`src/rtl/pipe_pkg.sv`:
```
// Shared pipeline-control types and constants.
// Register-address width, controller state encoding and the hard-wired zero register.
package pipe_pkg;

    localparam int RA_W = 5;

    typedef enum logic {
        RUN      = 1'b0,
        MEM_WAIT = 1'b1
    } state_e;

    localparam logic [RA_W-1:0] ZERO_REG = '0;

endpackage

```
`src/rtl/hazard_detect.sv`:
```
// Load-use hazard comparator: flags an ID instruction that reads the register a load in EX writes.
// Purely combinational; shared with the forwarding unit.
module hazard_detect
    import pipe_pkg::*;
#(
    parameter int RA_W_P = RA_W
) (
    input  logic [RA_W_P-1:0] id_rs_i,
    input  logic [RA_W_P-1:0] id_rt_i,
    input  logic              id_uses_rt_i,
    input  logic              ex_memread_i,
    input  logic [RA_W_P-1:0] ex_rd_i,
    output logic              lu_o
);

    logic rd_live;
    logic rs_hit;
    logic rt_hit;

    // Writes to the zero register are discarded, so they never create a dependency.
    assign rd_live = (ex_rd_i != RA_W_P'(ZERO_REG));
    assign rs_hit  = (ex_rd_i == id_rs_i);
    assign rt_hit  = id_uses_rt_i & (ex_rd_i == id_rt_i);
    assign lu_o    = ex_memread_i & rd_live & (rs_hit | rt_hit);

endmodule

```
`src/rtl/pipe_hazard_ctrl.sv`:
```
// Pipeline sequencing: load-use bubbles, branch squash, memory-wait freeze with deferred flush.
// Outputs are combinational (0-cycle); a pending memory access freezes every stage until ack or timeout.
module pipe_hazard_ctrl
    import pipe_pkg::*;
#(
    parameter int RA_W_P  = RA_W,
    parameter int TIMEOUT = 64,
    parameter int CNT_W   = 32
) (
    input  logic              clk_i,
    input  logic              rst_i,
    input  logic [RA_W_P-1:0] id_rs_i,
    input  logic [RA_W_P-1:0] id_rt_i,
    input  logic              id_uses_rt_i,
    input  logic              ex_memread_i,
    input  logic [RA_W_P-1:0] ex_rd_i,
    input  logic              branch_taken_i,
    input  logic              dmem_req_i,
    input  logic              dmem_ack_i,
    output logic              pc_write_o,
    output logic              ifid_write_o,
    output logic              ifid_flush_o,
    output logic              idex_flush_o,
    output logic              pipe_write_o,
    output logic [CNT_W-1:0]  stall_cnt_o,
    output logic              timeout_o
);

    localparam int WC_W = (TIMEOUT > 2) ? $clog2(TIMEOUT) : 1;

    state_e            state_q, state_d;
    logic [WC_W-1:0]   wait_cnt_q, wait_cnt_d;
    logic              flush_pend_q, flush_pend_d;
    logic              timeout_q, timeout_d;
    logic [CNT_W-1:0]  stall_cnt_q;
    logic              lu;
    logic              pc_w, ifid_w, ifid_fl, idex_fl, pipe_w;

    hazard_detect #(.RA_W_P(RA_W_P)) u_hazard_detect (
        .id_rs_i      (id_rs_i),
        .id_rt_i      (id_rt_i),
        .id_uses_rt_i (id_uses_rt_i),
        .ex_memread_i (ex_memread_i),
        .ex_rd_i      (ex_rd_i),
        .lu_o         (lu)
    );

    always_comb begin
        state_d      = state_q;
        wait_cnt_d   = wait_cnt_q;
        flush_pend_d = flush_pend_q;
        timeout_d    = timeout_q;
        pc_w         = 1'b0;
        ifid_w       = 1'b0;
        ifid_fl      = 1'b0;
        idex_fl      = 1'b0;
        pipe_w       = 1'b0;
        case (state_q)
            RUN: begin
                if (dmem_req_i && !dmem_ack_i) begin
                    state_d    = MEM_WAIT;
                    wait_cnt_d = WC_W'(1);
                    if (branch_taken_i) flush_pend_d = 1'b1;
                end else if (lu) begin
                    // The branch in ID is held with it and re-evaluated next cycle.
                    idex_fl = 1'b1;
                    pipe_w  = 1'b1;
                end else begin
                    pc_w         = 1'b1;
                    ifid_w       = 1'b1;
                    pipe_w       = 1'b1;
                    ifid_fl      = branch_taken_i | flush_pend_q;
                    flush_pend_d = 1'b0;
                end
            end
            MEM_WAIT: begin
                if (dmem_ack_i) begin
                    pc_w         = 1'b1;
                    ifid_w       = 1'b1;
                    pipe_w       = 1'b1;
                    ifid_fl      = flush_pend_q | branch_taken_i;
                    flush_pend_d = 1'b0;
                    state_d      = RUN;
                end else begin
                    wait_cnt_d = wait_cnt_q + WC_W'(1);
                    if (branch_taken_i) flush_pend_d = 1'b1;
                    // Abandon the access; any deferred flush survives into RUN.
                    if (wait_cnt_q == WC_W'(TIMEOUT - 1)) begin
                        timeout_d = 1'b1;
                        state_d   = RUN;
                    end
                end
            end
            default: state_d = RUN;
        endcase
    end

    assign pc_write_o   = rst_i & pc_w;
    assign ifid_write_o = rst_i & ifid_w;
    assign ifid_flush_o = rst_i & ifid_fl;
    assign idex_flush_o = rst_i & idex_fl;
    assign pipe_write_o = rst_i & pipe_w;
    assign stall_cnt_o  = stall_cnt_q;
    assign timeout_o    = timeout_q;

    always_ff @(posedge clk_i or negedge rst_i) begin
        if (!rst_i) begin
            state_q      <= RUN;
            wait_cnt_q   <= '0;
            flush_pend_q <= 1'b0;
            timeout_q    <= 1'b0;
            stall_cnt_q  <= '0;
        end else begin
            state_q      <= state_d;
            wait_cnt_q   <= wait_cnt_d;
            flush_pend_q <= flush_pend_d;
            timeout_q    <= timeout_d;
            if (!pc_w && (stall_cnt_q != {CNT_W{1'b1}})) begin
                stall_cnt_q <= stall_cnt_q + CNT_W'(1);
            end
        end
    end

endmodule
```
`config.mk`:
```
export PLATFORM = ihp-sg13g2
export DESIGN_NAME = pipe_hazard_ctrl
export DESIGN_NICKNAME = d
export VERILOG_FILES = /design/src/rtl/pipe_pkg.sv /design/src/rtl/hazard_detect.sv /design/src/rtl/pipe_hazard_ctrl.sv
export SDC_FILE = /design/constraint.sdc
export NUM_CORES = 1
export LEC_CHECK = 0
export BUFFER_PORTS_ARGS = -buffer_cell sg13g2_buf_1
export CORE_ASPECT_RATIO = 1.2
export CORE_MARGIN = 20
export CORE_UTILIZATION = 58
export CTS_CLUSTER_SIZE = 6
export DETAILED_ROUTE_END_ITERATION = 8
export PLACE_DENSITY = 0.87
export SYNTH_ARGS = -nofsm -noshare
export SYNTH_HDL_FRONTEND = slang
export SYNTH_SLANG_ARGS = --single-unit
```
`constraint.sdc`:
```
create_clock -name clk_i -period 2.6 [get_ports clk_i]
set_input_delay 0.39 -clock clk_i [delete_from_list [all_inputs] [get_ports clk_i]]
set_output_delay 0.39 -clock clk_i [all_outputs]
set_load 0.05 [all_outputs]
```
==> flow_metrics.env, run 1 <==
export IMPL_r2r_start="stall_cnt_o[22]"
export IMPL_routed_wl_um=6980
export IMPL_grt_pass1_wl_um=11300
export IMPL_p_total_w=0.00145
export IMPL_grt_antenna_before_repair=0
export IMPL_regToRegSetupSlack_ns=0.98
export IMPL_synth_top_area_share_pct=50.8
export IMPL_grt_max_degree=9
export IMPL_nets=316
export IMPL_min_path_cells=1
export IMPL_cts_clk_slew_worst_paths_ns=0.04
export IMPL_worstPathRequired_ns=2.21
export IMPL_cts_tree="built"
export IMPL_via_per_inst=5.84
export IMPL_holdBufCountCts=0
export IMPL_syn_nets=241
export IMPL_setup_tns_ns=0
export IMPL_h_tree_depth=3
export IMPL_drive_gt1_share_pct=3.68
export IMPL_track_usage_pct=6.71
export IMPL_r2r_end="stall_cnt_o[14]"
export IMPL_ys_ff_latch=41
export IMPL_run_status="completed"
export IMPL_n_antenna_cell=0
export IMPL_start_util_pct=60.8
export IMPL_io_pins=60
export IMPL_slew_violations=0
export IMPL_n_tap_cell=0
export IMPL_hold_path_class="reg -> reg"
export IMPL_ys_warnings_count=1
export IMPL_path_class="in -> out"
export IMPL_grt_pass1_vias=1720
export IMPL_vdd_drop_max_v=0.00197
export IMPL_min_from="stall_cnt_o[5]"
export IMPL_ys_seq_area_share_pct=50.8
export IMPL_cpPeakStageDelay_ns=0.22
export IMPL_holdPathEnd="stall_cnt_o[5]"
export IMPL_ant_nets=0
export IMPL_drv_fanout=0
export IMPL_syn_inst=219
export IMPL_finalSetupViolCount=0
export IMPL_rows=23
export IMPL_drc=0
export IMPL_hold_viol=0
export IMPL_dieWidth_um=115
export IMPL_whs_ns=0.290
export IMPL_max_freq_ghz=0.534
export IMPL_metal4WireLength_um=166
export IMPL_grt_ovfl_total=0
export IMPL_clockBufferDepth=2
export IMPL_gp_congestion=0.581
export IMPL_core_area_um2=6510
export IMPL_wl_metal3_um=2940
export IMPL_period_needed_ns=1.87
export IMPL_worst_pin_slew_ns=0.350
export IMPL_wl_per_cell_um=23.3
export IMPL_vias=1745
export IMPL_path_cells="buf_1 > xor2_1 > nor4_1 > a22oi_1 > nor2_1 > and3_1 > buf_1"
export IMPL_portBuffers=59
export IMPL_cts_buffers=9
export IMPL_synth_cell_types=29
export IMPL_hpwl_um=5700
export IMPL_syn_area_per_cell_um2=18.1
export IMPL_die_h_um=130
export IMPL_cpMaxStageDelayCell="nor4_1"
export IMPL_yosysTopAreaCell="dfrbpq_1"
export IMPL_p_per_area_nw_per_um2=318
export IMPL_clkLatencyLatePin_ns=0.23
export IMPL_p_leak_nw=143
export IMPL_cts_setup_buffers=0
export IMPL_cts_sinks=41
export IMPL_path_max_fanout=4
export IMPL_syn_area_um2=3960
export IMPL_fin_crit_sh_pct=72.0
export IMPL_highest_layer="Metal4"
export IMPL_cap_violations=0
export IMPL_crit_path_end_kind="output port"
export IMPL_cts_resized=0
export IMPL_drt_iter0_drc=89
export IMPL_maxSlewHeadroom_pct=86.0
export IMPL_arrival_ns=1.48
export IMPL_reg2reg_depth=7
export IMPL_die_area_um2=15100
export IMPL_clock_root_buffer="buf_4"
export IMPL_crit_path_frequent_cell="buf_1"
export IMPL_rsz0062_at_grt="no"
export IMPL_critPathLaunchType="primary input"
export IMPL_area_growth_pct=15.0
export IMPL_fin_skew_ns=0.00575
export IMPL_wl_metal2_um=3870
export IMPL_synth_area_leaders="dfrbpq_1, xnor2_1, nand4_1"
export IMPL_nFillCells=313
export IMPL_dr_pass1_iters=4
## area by class of cell
type                    instances  area [um^2]  area share (%)
flip-flops and latches         41         2010            44.1
clock buffers                   9          131            2.87
multi-input cells             159         1790            39.3
inverters                       9         49.0            1.08
clock inverters                 7         38.1           0.837
repair buffers                 74          537            11.8
## registers in the layout (all words and copies together) (netlist names)
name          cells
wait_cnt_q        6
flush_pend_q      1
timeout_o         1
state_q           1
stall_cnt_o      32
## placed cells by master (no fill, tap or decap), types with 2 or more instances in the layout
| cell | instances |
|---|---|
| buf_1 | 74 |
| dfrbpq_1 | 41 |
| xnor2_1 | 27 |
| nand4_1 | 21 |
| inv_1 | 16 |
| and2_1 | 16 |
| nand3_1 | 15 |
| nand2_1 | 12 |
| xor2_1 | 11 |
| nor2_1 | 9 |
| buf_4 | 9 |
| and3_1 | 7 |
| o21ai_1 | 6 |
| nor3_1 | 6 |
| a22oi_1 | 5 |
| a21o_1 | 4 |
| mux2_1 | 4 |
| and4_1 | 3 |
| nand2b_1 | 3 |
| or4_1 | 2 |
## critical path: cells and delay by family
family                    cells  cell delay, ns
AOI/OAI and AO/OA             1            0.13
buffers and inverters         2            0.29
xor gates and xnor gates      1            0.11
and+or+nand+nor               3            0.55
## routing by layer
metal   global-route usage [%]  vias up
Metal3                    9.54       24
Metal4                       0        0
Metal1                       -      956
Metal2                    18.5      765
Metal5                       0        -
## cell usage after synthesis
cell type  count
nand2b_1       3
xor2_1        11
buf_1          5
a22oi_1        5
a221oi_1       1
or4_1          2
o21ai_1        6
and4_1         3
nor2_1         9
nand3_1       15
and2_1        16
nand4_1       21
buf_2          3
nor2b_1        1
nor3_2         1
nor3_1         6
and4_2         1
mux2_1         4
dfrbpq_1      41
a21oi_1        1
buf_8          2
inv_1          9
nor4_1         1
nand3b_1       1
nand2_1       12
and3_1         7
xnor2_1       27
a21o_1         4
or2_1          1
## metrics by stage
stage	worst slack (ns)	cell area (um^2)	util, %	instances
final	0.729	4550	69.9	299
after global routing	0.621	4550	69.9	299
after CTS	0.733	4550	69.9	299
after detailed placement	0.733	4380	67.3	283
after global placement	0.780	4380	67.3	283
after floorplan	0.772	3960	-	219
## kinds of logic (layout without fill, tap and decap cells)
kind of cell	Yosys count	in the layout	synth area share [%]
AOI/OAI and AO/OA	17	17	4.63
xor gates and xnor gates	38	38	13.9
buffers and inverters	19	99	4.04
DFF	41	41	50.8
muxes	4	4	1.83
and+or+nand+nor	100	100	24.8
## worst max-delay path by stage
stage / end / slack, ns / cells past startpoint / from
after floorplan: pc_write_o / 0.77 / 5 / ex_rd_i[3]
after global placement: idex_flush_o / 0.78 / 7 / ex_rd_i[0]
after detailed placement: idex_flush_o / 0.73 / 7 / ex_rd_i[0]
after CTS: idex_flush_o / 0.73 / 7 / ex_rd_i[0]
after global routing: idex_flush_o / 0.62 / 7 / ex_rd_i[0]
final: idex_flush_o / 0.73 / 7 / ex_rd_i[0]
## where the power goes
group          total, W  switching [W]  internal, W
sequential     0.000971      0.0000404     0.000930
combinational  0.000195       0.000133    0.0000619
clock          0.000282       0.000147     0.000135
No activity file was read; power rests on OpenSTA's default activity.
==> run 2: changes to the inputs <==
CORE_UTILIZATION = 54   (was 58)
PLACE_DENSITY = 0.82   (was 0.87)
clock period = 1.75 ns   (was 2.6 ns; I/O delays follow)
==> run 2 against run 1 <==
Net effect: clock-buffer cell count unchanged; sequential power increased by 48%; setup slack got worse by 0.59 ns; global-route usage decreased by 0.063 points; first-iteration DRC count increased by 49%; die area increased by 5.0%; final area increased by 0.88%; critical endpoint unchanged; highest routed layer unchanged.
==> flow_metrics.env, run 2 (same netlist as run 1, synthesis figures left out) <==
export IMPL_cts_tree="built"
export IMPL_worst_pin_slew_ns=0.248
export IMPL_maxSlewHeadroom_pct=90.1
export IMPL_wl_per_cell_um=23.6
export IMPL_fin_cells=304
export IMPL_clock_power_share_pct=19.2
export IMPL_hpwl_um=5890
export IMPL_utilization_pct=65.1
export IMPL_path_max_fanout=4
export IMPL_comb_power_share_pct=13.8
export IMPL_cts_resized=0
export IMPL_drc=0
export IMPL_path_buf_inv=2
export IMPL_rsz0062_at_grt="no"
export IMPL_io_pins=60
export IMPL_cts_buffers=9
export IMPL_h_tree_depth=3
export IMPL_slew_violations=0
export IMPL_final_cell_mix="buf_1, dfrbpq_1, xnor2_1, nand4_1"
export IMPL_cpMaxStageDelayCell="nor4_1"
export IMPL_fin_crit_sh_pct=92.0
export IMPL_via_per_inst=5.81
export IMPL_gp_congestion=0.571
export IMPL_path_delay_family="simple AND/OR/NAND/NOR gates"
export IMPL_dr_pass1_iters=4
export IMPL_critPathLaunchType="primary input"
export IMPL_p_switching_w=0.000479
export IMPL_core_area_um2=7050
export IMPL_path_cells="buf_1 > xor2_1 > nor4_1 > a22oi_1 > nor2_1 > and3_1 > buf_1"
export IMPL_grt_pass1_vias=1850
export IMPL_n_tap_cell=0
export IMPL_area_growth_pct=16.1
export IMPL_drt_iter0_drc=133
export IMPL_rows=24
export IMPL_seqPwrFrac_pct=66.9
export IMPL_crit_path_frequent_cell="buf_1"
export IMPL_path_class="in -> out"
export IMPL_arrival_ns=1.35
export IMPL_whs_ns=0.231
export IMPL_n_antenna_cell=0
export IMPL_die_h_um=134
export IMPL_design_area_um2=4590
export IMPL_worstPathRequired_ns=1.49
export IMPL_switching_share_pct=22.2
export IMPL_hold_viol=0
export IMPL_routed_wl_um=7170
export IMPL_start_util_pct=56.1
export IMPL_max_freq_ghz=0.621
export IMPL_cpPeakStageDelay_ns=0.21
export IMPL_cts_sinks=41
export IMPL_vdd_drop_max_v=0.00464
export IMPL_drv_fanout=0
export IMPL_worst_path_stages=7
export IMPL_clkLatencyLatePin_ns=0.23
export IMPL_mostFrequentLayoutCell="buf_1"
export IMPL_ant_nets=0
export IMPL_p_per_area_nw_per_um2=470
export IMPL_dieWidth_um=118
export IMPL_cts_clk_slew_worst_paths_ns=0.04
export IMPL_die_area_um2=15800
export IMPL_setup_tns_ns=0
export IMPL_vias=1766
export IMPL_grt_max_degree=9
export IMPL_portBuffers=59
export IMPL_track_usage_pct=6.65
export IMPL_largest_reg_flops=32
export IMPL_cap_violations=0
export IMPL_clock_root_buffer="buf_4"
export IMPL_min_path_cells=3
export IMPL_cts_setup_buffers=0
export IMPL_holdBufCountCts=0
export IMPL_dp_cells=288
export IMPL_nets=321
export IMPL_grt_antenna_before_repair=0
export IMPL_crit_path_end_kind="output port"
export IMPL_fin_skew_ns=0.00716
export IMPL_finalSetupViolCount=0
export IMPL_clockBufferDepth=2
export IMPL_grt_ovfl_total=0
export IMPL_grt_pass1_wl_um=11500
export IMPL_hold_path_class="in -> reg"
export IMPL_drive_gt1_share_pct=4.28
export IMPL_p_leak_nw=173
export IMPL_period_needed_ns=1.61
export IMPL_reg2reg_depth=7
export IMPL_dpl_cell_area_um2=4420
export IMPL_run_status="completed"
export IMPL_internal_power_w=0.00168
[run 2: final cells by class]
class	count	area (um^2)
Inverter	9	49.0
Multi-Input combinational cell	159	1790
Fill cell	370	2460
Timing Repair Buffer	79	577
Sequential cell	41	2010
Clock inverter	7	38.1
Clock buffer	9	131
[run 2: final timing paths]
kind                              endpoint      startpoint  slack, ns
setup / recovery              idex_flush_o      ex_rd_i[2]       0.14
hold / removal                flush_pend_q  branch_taken_i       0.23
setup reg to reg           stall_cnt_o[25]  stall_cnt_o[2]       0.22
hold reg to reg                  timeout_o       timeout_o       0.29
max in group asynchronous    wait_cnt_q[2]           rst_i       0.87
min in group asynchronous  stall_cnt_o[19]           rst_i       0.38
[run 2: metal layers]
| metal | global-route usage [%] | up-vias | routed length (um) |
|---|---|---|---|
| Metal5 | 0 | - | 0 |
| Metal4 | 0 | 0 | 96 |
| Metal3 | 9.27 | 21 | 2940 |
| Metal2 | 18.6 | 782 | 4140 |
| Metal1 | - | 963 | - |
[run 2: power by group through the flow]
stage,sequential (W),combinational [W],clock [W]
floorplan,0.00153,0.000127,0
global placement,0.00146,0.000289,0
detailed placement,0.00146,0.000303,0
CTS,0.00144,0.000302,0.000424
global route,0.00145,0.000324,0.000457
finish,0.00144,0.000298,0.000415
[run 2: worst register-to-register path: cells and delay by family (launching register included)]
kind / cells / stage delay (ns)
buffers and inverters: 1 / 0.17
xor gates and xnor gates: 1 / 0.12
DFF: 1 / 0.23
and+or+nand+nor: 5 / 0.90
[run 2: per-stage QoR]
| step | worst slack, ns | total power (W) |
|---|---|---|
| 2_1_floorplan | 0.177 | 0.00166 |
| 3_3_place_gp | 0.153 | 0.00175 |
| 3_5_place_dp | 0.137 | 0.00176 |
| 4_1_cts | 0.154 | 0.00217 |
| 5_1_grt | 0.0743 | 0.00223 |
| 6_report | 0.140 | 0.00216 |
